**config.mk**
```make
export PLATFORM = asap7
export DESIGN_NAME = mem_access_ctrl
export DESIGN_NICKNAME = d
export VERILOG_FILES = /design/src/rtl/mem_access_ctrl_pkg.sv /design/src/rtl/mem_access_ctrl_store_merge.sv /design/src/rtl/mem_access_ctrl.sv
export SDC_FILE = /design/constraint.sdc
export NUM_CORES = 1
export LEC_CHECK = 0
export BUFFER_PORTS_ARGS = -buffer_cell BUFx3_ASAP7_75t_R
export CORE_MARGIN = 1
export CORE_UTILIZATION = 30
export CORNER = BC
export DETAILED_ROUTE_END_ITERATION = 10
export SLEW_MARGIN = 20
export SYNTH_ARGS = -nofsm -noshare
export SYNTH_HDL_FRONTEND = slang
export SYNTH_SLANG_ARGS = --single-unit
```
**constraint.sdc**
```tcl
# times in ps, capacitances in fF
create_clock -name i_clk -period 170 [get_ports i_clk]
set_input_delay 17 -clock i_clk [delete_from_list [all_inputs] [get_ports i_clk]]
set_output_delay 17 -clock i_clk [all_outputs]
set_load 2 [all_outputs]
```
**src/rtl/mem_access_ctrl_pkg.sv**
```systemverilog
// Shared definitions for the MEM-stage data-memory access sequencer:
// size codes, FSM state encoding, lane widths and the alignment check.
package mem_access_ctrl_pkg;

  localparam int unsigned BITS_SIZE      = 32;
  localparam int unsigned ADDR_BITS      = 10;
  localparam int unsigned HW_BITS        = 16;
  localparam int unsigned BYTE_BITS_SIZE = 8;

  localparam logic [1:0] SIZE_WORD    = 2'b00;
  localparam logic [1:0] SIZE_BYTE    = 2'b01;
  localparam logic [1:0] SIZE_HALF    = 2'b10;
  localparam logic [1:0] SIZE_ILLEGAL = 2'b11;

  typedef enum logic [1:0] {
    ST_IDLE      = 2'b00,
    ST_LOAD_WAIT = 2'b01,
    ST_RMW_WAIT  = 2'b10,
    ST_RMW_WRITE = 2'b11
  } state_e;

  // True when the request cannot be served on a word-wide RAM
  function automatic logic is_misaligned(input logic [1:0] size, input logic [1:0] offset);
    case (size)
      SIZE_WORD: return (offset != 2'b00);
      SIZE_HALF: return offset[0];
      SIZE_BYTE: return 1'b0;
      default:   return 1'b1;
    endcase
  endfunction

endpackage

```
**src/rtl/mem_access_ctrl_store_merge.sv**
```systemverilog
// Combinational lane insert for sub-word stores.
//   rdata  : word read from RAM
//   wdata  : store data, sub-word value in the low bits
//   size   : SIZE_BYTE / SIZE_HALF (anything else passes rdata through)
//   offset : byte offset inside the word (little-endian lanes)
//   merged : rdata with the addressed lane(s) replaced
module mem_access_ctrl_store_merge
  import mem_access_ctrl_pkg::*;
(
  input  logic [BITS_SIZE-1:0] rdata,
  input  logic [HW_BITS-1:0]   wdata,
  input  logic [1:0]           size,
  input  logic [1:0]           offset,
  output logic [BITS_SIZE-1:0] merged
);

  // Only the selected lane changes; every other bit keeps the read value
  always_comb begin
    merged = rdata;
    case (size)
      SIZE_BYTE: merged[BYTE_BITS_SIZE*32'(offset) +: BYTE_BITS_SIZE] = wdata[BYTE_BITS_SIZE-1:0];
      SIZE_HALF: merged[HW_BITS*32'(offset[1]) +: HW_BITS]            = wdata;
      default:   merged = rdata;
    endcase
  end

endmodule

```
**src/rtl/mem_access_ctrl.sv**
```systemverilog
// MEM-stage data-memory access sequencer.
// Turns EX/MEM load/store requests into accesses on a word-wide RAM with a
// one-cycle synchronous read. Loads take one stall cycle, sub-word stores are
// read-modify-write with two stall cycles, word stores complete immediately.
// Ports:
//   i_clk, i_reset         : clock, synchronous active-high reset
//   i_exmem_*              : request from EX/MEM (read/write/addr/wdata/size/zero_extend)
//   o_mem_addr/we/wdata    : RAM word address, write enable, write data
//   i_mem_rdata            : RAM read data, valid one cycle after the address
//   o_stall                : pipeline freeze while an access is in flight
//   o_load_valid/data      : lane-aligned load word for the writeback filter
//   o_size_filterL         : size code forwarded to the load filter
//   o_zero_extend          : extension control forwarded to the load filter
//   o_misaligned           : one-cycle error pulse on an unservable request
module mem_access_ctrl
  import mem_access_ctrl_pkg::*;
(
  input  logic                 i_clk,
  input  logic                 i_reset,
  input  logic                 i_exmem_mem_read,
  input  logic                 i_exmem_mem_write,
  input  logic [BITS_SIZE-1:0] i_exmem_addr,
  input  logic [BITS_SIZE-1:0] i_exmem_wdata,
  input  logic [1:0]           i_exmem_size,
  input  logic                 i_exmem_zero_extend,
  output logic [ADDR_BITS-1:0] o_mem_addr,
  output logic                 o_mem_we,
  output logic [BITS_SIZE-1:0] o_mem_wdata,
  input  logic [BITS_SIZE-1:0] i_mem_rdata,
  output logic                 o_stall,
  output logic                 o_load_valid,
  output logic [BITS_SIZE-1:0] o_load_data,
  output logic [1:0]           o_size_filterL,
  output logic                 o_zero_extend,
  output logic                 o_misaligned
);

  state_e                state_q, state_d;
  logic [ADDR_BITS-1:0]  addr_q;
  logic [1:0]            offset_q;
  logic [HW_BITS-1:0]    wdata_q;
  logic [1:0]            size_q;
  logic                  zero_extend_q;
  logic [BITS_SIZE-1:0]  merged_q;
  logic [BITS_SIZE-1:0]  merged;

  logic [ADDR_BITS-1:0]  req_word_addr;
  logic [1:0]            req_offset;
  logic                  req_any;
  logic                  req_bad;
  logic                  accept;

  // Byte-address bits above the RAM word address are not decoded
  logic unused_addr_hi;
  assign unused_addr_hi = ^i_exmem_addr[BITS_SIZE-1:ADDR_BITS+2];

  assign req_word_addr = i_exmem_addr[ADDR_BITS+1:2];
  assign req_offset    = i_exmem_addr[1:0];
  assign req_any       = i_exmem_mem_read | i_exmem_mem_write;
  assign req_bad       = is_misaligned(i_exmem_size, req_offset);
  assign accept        = (state_q == ST_IDLE) && req_any && !req_bad && !i_reset;

  mem_access_ctrl_store_merge u_store_merge (
    .rdata  (i_mem_rdata),
    .wdata  (wdata_q),
    .size   (size_q),
    .offset (offset_q),
    .merged (merged)
  );

  // State, latched request and merged store word
  always_ff @(posedge i_clk) begin
    if (i_reset) begin
      state_q       <= ST_IDLE;
      addr_q        <= '0;
      offset_q      <= '0;
      wdata_q       <= '0;
      size_q        <= '0;
      zero_extend_q <= 1'b0;
      merged_q      <= '0;
    end else begin
      state_q <= state_d;
      if (accept) begin
        addr_q        <= req_word_addr;
        offset_q      <= req_offset;
        wdata_q       <= i_exmem_wdata[HW_BITS-1:0];
        size_q        <= i_exmem_size;
        zero_extend_q <= i_exmem_zero_extend;
      end
      if (state_q == ST_RMW_WAIT) begin
        merged_q <= merged;
      end
    end
  end

  // Next state and outputs; reset forces every output low so an aborted
  // read-modify-write can never reach the RAM
  always_comb begin
    state_d        = state_q;
    o_mem_addr     = '0;
    o_mem_we       = 1'b0;
    o_mem_wdata    = '0;
    o_stall        = 1'b0;
    o_load_valid   = 1'b0;
    o_load_data    = '0;
    o_size_filterL = 2'b00;
    o_zero_extend  = 1'b0;
    o_misaligned   = 1'b0;

    if (!i_reset) begin
      case (state_q)
        ST_IDLE: begin
          if (req_any) begin
            if (req_bad) begin
              o_misaligned = 1'b1;
            end else if (i_exmem_mem_write) begin
              // Write wins over a simultaneous read
              o_mem_addr = req_word_addr;
              if (i_exmem_size == SIZE_WORD) begin
                o_mem_we    = 1'b1;
                o_mem_wdata = i_exmem_wdata;
              end else begin
                o_stall = 1'b1;
                state_d = ST_RMW_WAIT;
              end
            end else begin
              o_mem_addr = req_word_addr;
              o_stall    = 1'b1;
              state_d    = ST_LOAD_WAIT;
            end
          end
        end
        ST_LOAD_WAIT: begin
          o_mem_addr     = addr_q;
          o_load_valid   = 1'b1;
          o_load_data    = i_mem_rdata >> {offset_q, 3'b000};
          o_size_filterL = size_q;
          o_zero_extend  = zero_extend_q;
          state_d        = ST_IDLE;
        end
        ST_RMW_WAIT: begin
          o_mem_addr = addr_q;
          o_stall    = 1'b1;
          state_d    = ST_RMW_WRITE;
        end
        ST_RMW_WRITE: begin
          o_mem_addr  = addr_q;
          o_mem_we    = 1'b1;
          o_mem_wdata = merged_q;
          state_d     = ST_IDLE;
        end
        default: state_d = ST_IDLE;
      endcase
    end
  end

endmodule

```
# == Yosys cells after proc, flatten, opt, wreduce, memory -nomap -nowiden ==
# Index checks and enable logic that the tools add are counted.
# word_totals
memories,0
ramBits,0
inputBits,103
latchBits,0
romBits,0
wordCells,79
register_bits,65
output_inout_bits,81
# op_classes
n_reduce_logical,11
n_addsub,2
mul,0
div,0
n_shift,5
muxes,43
n_bitwise,1
n_lt_le_gt_ge,0
n_eq_ne,10
# op_table
operator,n
$mux W32,7
$pmux W32 S2,2
$neg A5 Y34,2
$bwmux W32,2
$shift A16 B34 Y32 const A,1
$shift A8 B34 Y32 const A,1
$shiftx A16 B34 Y32,1
$shiftx A8 B34 Y32,1
$shr A32 B5 Y32,1
$mux W10,3
$pmux W10 S2,1
$mux W1,18
$mux W2,6
$eq A2 B2 Y1 const B,4
$eq A2 B1 Y1 const B,3
$pmux W2 S3,1
$logic_not A2 Y1,2
$ne A2 B2 Y1 const B,2
$pmux W1 S2,2
$logic_and A1 B1 Y1,3
$ne A3 B3 Y1 const B,1
$pmux W1 S3,1
$reduce_and A3 Y1,1
$reduce_or A3 Y1,1
4 further kinds,5

# == Longest topological paths before layout ==
# Gate-level depths: netlist (run 1).
# depth
depth_word,7
depth_mapped,7
depth_no_buf,4

# == Hierarchy ==
# A second synthesis (run 1) with hierarchy kept.
# hier_totals
cells_unflattened,642
area_unflattened_um2,72.885
# modules_own_cells
module,area_per_inst_um2,n_inst,seq_area_each_um2,cells_each
mem_access_ctrl,63.219,1,18.954,544
mem_access_ctrl_store_merge,9.667,1,0.000,98

# == Worst setup path after synthesis (run 1) ==
# Ideal clock, no wire load.
# synth_timing
path_kind,reg2out
startpoint,register state_q[1]
endpoint,output o_mem_addr[0]
required_ps,153.0
arrival_ps,155.8
slack_ps,-2.8
path_buffers,2
stages_incl_launch_ff,7
cell_sequence,DFFHQNx1 -> AND2x2 -> NAND2x1 -> AOI211x1 -> BUFx3 -> BUFx3 -> AO22x1
# synth_via
elab_chain_cells,4
elab_cells_between_ends,7
cone_classes,3 x eq/ne; 2 x mux; 2 x reduce/logical
# synth_lines
element,line,rtl
from (decl),mem_access_ctrl.sv:38,"state_e state_q, state_d;"
from (signal assigned),mem_access_ctrl.sv:82,state_q <= state_d;
$eq A2 B2 Y1 or $eq A2 B1 Y1 (tied branches),mem_access_ctrl.sv:111,case (state_q)
$reduce_or A3 Y1 (no source line),n/a,
$pmux W10 S2 *,mem_access_ctrl.sv:111,
$mux W10 *,mem_access_ctrl.sv:110,if (!i_reset) begin
to (decl),mem_access_ctrl.sv:26,"output logic [ADDR_BITS-1:0] o_mem_addr,"
# Every way passes the cells marked *; elsewhere a longest branch is shown, timed or not.

# == Worst setup path in the final report (run 1) ==
# layout_timing
startpoint,register state_q[0]
endpoint,output o_mem_wdata[19]
# layout_via
elab_chain_cells,3
elab_cells_between_ends,4
cone_classes,1 x eq/ne; 2 x mux; 1 x reduce/logical
# layout_lines
element,line,rtl
$eq A2 B2 Y1 or $logic_not A2 Y1 (tied branches),mem_access_ctrl.sv:111,
$pmux W32 S2 *,mem_access_ctrl.sv:111,
$mux W32 *,mem_access_ctrl.sv:110,
to (decl),mem_access_ctrl.sv:28,"output logic [BITS_SIZE-1:0] o_mem_wdata,"
# Marks and branches as above.

==> results of run 1 <==
-- registers in the layout, indices dropped and copies added, names as in the netlist --
| signal | flops |
|---|---|
| offset_q | 2 |
| merged_q | 32 |
| size_q | 2 |
| zero_extend_q | 1 |
| state_q | 2 |
| addr_q | 10 |
| wdata_q | 16 |
-- critical path, stage by stage, from the launching register on --
cell and delay, ps:
DFFHQNx1 42, AND2x4 19, AND5x2 38, BUFx12f 20
NAND2x2 8, AOI21x1 8, BUFx3 16
-- worst max-delay path by stage --
stage                startpoint  slack (ps)              end  cells past startpoint
floorplan            state_q[0]         0.5  o_load_data[16]                      5
global placement     state_q[1]          -8     merged_q[13]                      6
detailed placement   state_q[1]          -9     merged_q[13]                      6
CTS                 offset_q[0]         -55  o_load_data[10]                      7
global route         state_q[1]         -64  o_mem_wdata[19]                      6
finish               state_q[0]         -55  o_mem_wdata[19]                      6
-- cell type report --
class | count | area, um^2
fillers | 1195 | 132
multi-input cells | 447 | 49.2
repair buffers | 329 | 32.1
flip-flops and latches | 65 | 19.0
well taps | 114 | 3.32
inverters | 40 | 1.90
clock buffers | 13 | 1.78
clock inverters | 1 | 0.0729
-- cell usage after synthesis --
master / number
AND2x2: 33
AND3x1: 26
AND4x1: 9
AND4x2: 1
AND5x2: 1
AO21x1: 26
AO221x1: 6
AO22x1: 48
AO31x2: 1
AO32x1: 4
AOI211x1: 1
AOI21x1: 64
AOI221x1: 1
BUFx2: 47
BUFx3: 14
BUFx6f: 5
DFFHQNx1: 65
INVx1: 36
INVx2: 1
INVx3: 2
INVx4: 1
NAND2x1: 55
NOR2x1: 39
NOR2x2: 1
OA211x2: 42
OA21x2: 3
OA31x2: 8
OAI21x1: 7
OR2x2: 5
OR3x1: 49
OR4x1: 17
-- layer usage --
layer | vias up | share of wire [%] | GRT usage (%) | routed length, um
M2 | 3827 | 38 | 20.2 | 894
M7 | - | 0 | 0 | 0
M1 | 2762 | - | - | -
M5 | 0 | 4.2 | 2.17 | 98
M6 | 0 | 0 | 0 | 0
M4 | 106 | 9.1 | 2.74 | 214
M3 | 433 | 49 | 17.9 | 1140
-- cells by family (layout without fill, tap and decap cells) --
group / after synthesis / after routing / share of synthesized area (%)
AO/OA/AOI/OAI: 211 / 211 / 35.2
AND/OR/NAND/NOR: 236 / 236 / 29.1
buffers and inverters: 106 / 383 / 9.89
flip-flops: 65 / 65 / 25.9
-- where the power goes --
group,switching (W),internal (W)
logic,0.000263,0.000308
clock network,0.000213,0.000268
registers,0.0000361,0.000633
-- per-stage QoR --
| step | TNS, ps | hold slack, ps | instance area, um^2 | power (W) |
|---|---|---|---|---|
| detailed placement | -114 | 32.5 | 92.6 | 0.00116 |
| global placement | -89.8 | 32.3 | 92.6 | 0.00116 |
| floorplan | 0 | 21.4 | 73.4 | 0.000998 |
| global route | -4898 | 0.996 | 107 | 0.00176 |
| finish | -4167 | 3.94 | 107 | 0.00172 |
| CTS | -3839 | 0.320 | 104 | 0.00169 |
-- what timing repair did --
item,CTS,global route
gates resized for setup,57,48
setup buffers,13,7
pin swaps,49,24
setup endpoints to repair,85,121
cloned,8,5
endpoints found under the hold margin,41,2
hold buffers,72,2
==> impl_metrics.toml, run 1 <==
[outcome]
status = "finished with violations"
violations = "setup timing"

[placed_design]
dp_cells = 890
io_buffers = 163
globalplace.congestion = 0.580
pre_cts_slack_ps = -8.84
detailed_place_hpwl_mm = 1.73

[yosys]
synth_fp_nets = 721
synth_top_cell_area_share_pct = 25.9
ys_warn_count = 1
avgSynthCellArea_um2 = 0.119
postSynthCellCount = 618
ys_types = 31
yosysTopAreaCell = "DFFHQNx1"
seq_area_frac_synth_pct = 25.9
synth_area_leaders = "DFFHQNx1 26%, AOI21x1 10%, AO22x1 8.6%, OA211x2 6.7%, NAND2x1 6.6%"
syn-cell-area_um2 = 73.3
synth_seq_cells = 65

[timing]
setup_viol = 113
rsz0062_at_grt = "yes"
post-route-min-period_ps = 225
max-slew-margin-rel_pct = 77.8
fmax_mhz = 4440
finalCritPeriodShare_pct = 133
worst_pin_slew_ps = 70.9
worst_slack_ps = -55.3
finClkSkew_ps = 2.71
drv_slew = 0
hold_viol = 0

[worst_setup_path]
r2r_slack_ps = -19
worst_ep_required_time_ps = 153
ff2ff_path_depth = 9
r2r-start = "state_q[1]"
cp-end-kind = "output pin"
worstPathMaxFanout = 8
reg2reg_to = "merged_q[19]"
arrival_ps = 208
critical_path_class = "flop to output pin"
start_kind = "flop"

[drt]
ant_nets = 0
vias_per_cell = 7.06
route.detailed.drc = 0
drt_pass1_iterations = 4
wl_per_cell_um = 2.33
wl_mm = 2.35
via_count = 7128
drtIter0Drc = 143

[cts]
root_buffer = "BUFx4"
clk_path_buf_depth = 2
clk_pin_slew_ps = 16
cts-htree-levels = 3
clock-sinks = 65
cts_made_buffers = 9
clock_latency_ps = 46
cts_tree = "built"

[worst_hold_path]
worst_hold_path.endpoint = "merged_q[31]"
worstHoldStart = "i_mem_rdata[31]"
hold_path_class = "input port to flop"
min_path_cells = 3

[cells_and_area]
layout_commonest_cell = "BUFx3"
final_util_pct = 44.8
mostFrequentLayoutCells = "188 x BUFx3, 75 x BUFx2, 65 x DFFHQNx1"
diodes = 0
fin_cells = 1009
area_delta_synth_final_pct = 46.4
nets = 995
final_layout_size_suffix_gt1_share_pct = 52.6

[power_and_ir_drop]
p_leak_nw = 79.2
ir_drop_mv = 7.02
power_density_mw_per_mm2 = 16000

[floorplan]
coreArea_um2 = 239
die_y_um = 17.6
start_util_pct = 30.6
die_w_um = 17.6
ios = 184
die-area_um2 = 311
rows = 57

[global_routing]
grt_max_degree = 35
overflow = 0
first_global_vias = 6495
grt_first_pass_wirelength_mm = 3.45
grt_usage_pct = 8.86

[run]
drv_cap = 0
Note: power is estimated with default switching activity, not from simulation.
==> run 2: changes to the inputs <==
- CORE_ASPECT_RATIO: default -> 1.2
- SETUP_SLACK_MARGIN: default -> 15.0
==> run 2 against run 1 <==
Critical path depth up 1; critical endpoint is now o_mem_wdata[27]; clock skew down 0.14 ps; power up 2.3%; the flow still finishes with violations (setup timing); core utilization up 0.85 points; largest cell class unchanged; highest routed layer unchanged.
==> impl_metrics.toml, run 2 (synthesized netlist as in run 1, its figures left out) <==
[floorplan]
die-area_um2 = 311
die_y_um = 19.1
rows = 63
die_w_um = 16.3
start_util_pct = 30.3
ios = 184
coreArea_um2 = 242

[drt]
wl_per_cell_um = 2.34
drt_pass1_iterations = 4
wl_mm = 2.41
via_count = 7220
ant_nets = 0
drtIter0Drc = 100
vias_per_cell = 7.00
route.detailed.drc = 0

[cts]
cts_tree = "built"
clock_latency_ps = 47
root_buffer = "BUFx4"
cts_made_buffers = 9
clk_path_buf_depth = 2
clock-sinks = 65
cts-htree-levels = 3
clk_pin_slew_ps = 16

[cells_and_area]
largest_register_ffs = 32
reg_top3 = "merged_q (32), wdata_q (16), addr_q (10)"
top_register = "merged_q"
final_layout_size_suffix_gt1_share_pct = 58.4
nFillCells = 1219
mostFrequentLayoutCells = "189 x BUFx3, 75 x BUFx2, 66 x BUFx6f"
nets = 1006
regArea_um2 = 19.0
area_delta_synth_final_pct = 50.6
diodes = 0
layout_commonest_cell = "BUFx3"
multi_input_area_um2 = 50.4

[run]
drv_cap = 0

[worst_setup_path]
cp_top_family = "simple AND/OR/NAND/NOR gates"
critical_path_class = "flop to output pin"
cp-end-kind = "output pin"
crit_chain = "AND2x4 -> AND5x2 -> BUFx6f -> BUFx12f -> NAND2x1 -> AOI21x1 -> BUFx3"
arrival_ps = 209
start_kind = "flop"
slowest_stage = "DFFHQNx1"
r2r_slack_ps = -12
slowest_delay_ps = 44
worst_ep_required_time_ps = 153
worstPathMaxFanout = 7
critPathBufInv = 3

[timing]
fmax_mhz = 4420
hold_viol = 0
post-route-min-period_ps = 226
setup_viol = 125
finClkSkew_ps = 2.56
rsz0062_at_grt = "yes"
whs_ps = 1.57
max-slew-margin-rel_pct = 51.1
worst_pin_slew_ps = 157
worst_slack_ps = -56.5
finalCritPeriodShare_pct = 133
drv_slew = 0
final.setup.tns_ps = -4436

[power_and_ir_drop]
power_density_mw_per_mm2 = 16000
p_leak_nw = 83.3
power_frac_clock_pct = 27.6
seq_power_share_pct = 37.9
comb_power_share_pct = 34.5
p_int_w = 0.00123
ir_drop_mv = 6.29
swShare_pct = 30.1
p_sw_w = 0.000529
power_w = 0.00176

[outcome]
status = "finished with violations"
violations = "setup timing"

[placed_design]
globalplace.congestion = 0.588
pre_cts_slack_ps = -4.57
detailed_place_hpwl_mm = 1.78
io_buffers = 163

[worst_hold_path]
hold_path_class = "input port to flop"

[global_routing]
grt_max_degree = 80
first_global_vias = 6650
overflow = 0
grt_usage_pct = 9.00
grt_first_pass_wirelength_mm = 3.55
## run 2: stage by stage
stage / cells / instance area, um^2 / utilization [%]
detailed placement: 898 / 94.1 / 38.9
global route: 1032 / 110 / 45.7
floorplan: 618 / 75.5 / -
global placement: 898 / 94.1 / 38.9
finish: 1032 / 110 / 45.7
CTS: 1010 / 107 / 44.1
## run 2: per-layer routing
layer	wire, um	vias to the layer above	track usage [%]
M3	1200	462	18.5
M2	873	3854	19.5
M6	0	0	0
M1	-	2787	-
M5	109	0	2.79
M4	227	117	2.87
M7	0	-	0
## run 2: final timing paths
| check | from | endpoint | cells past startpoint |
|---|---|---|---|
| setup / recovery | state_q[0] | o_mem_wdata[27] | 7 |
| hold / removal | i_exmem_size[1] | size_q[0] | 3 |
| setup reg to reg | state_q[1] | merged_q[22] | 9 |
| hold reg to reg | merged_q[13] | merged_q[13] | 1 |
## run 2: repair_timing
action / in CTS / in global routing
setup endpoints to repair: 113 / 142
hold endpoints to repair: 42 / 2
cloned: 8 / 7
hold buffers: 73 / 1
setup buffers: 17 / 14
resized for setup: 72 / 66
pin swaps: 42 / 55
## run 2: layout make-up
cell class | count | share of cell area, %
clock buffers | 13 | 1.61
multi-input cells | 449 | 45.7
flip-flops and latches | 65 | 17.2
inverters | 40 | 1.74
repair buffers | 338 | 30.4
well taps | 126 | 3.33
clock inverters | 1 | 0.0661
## run 2: tightest hold or removal path, stage by stage
cell	delay (ps)
BUFx3	11
INVx1	11
AO32x1	20
## run 2: power by group through the flow
stage	Clock, W	Combinational (W)	Sequential [W]
3_5_place_dp	0	0.000482	0.000687
6_report	0.000486	0.000607	0.000668
2_1_floorplan	0	0.000329	0.000681
4_1_cts	0.000486	0.000564	0.000668
3_3_place_gp	0	0.000481	0.000688
5_1_grt	0.000508	0.000627	0.000670
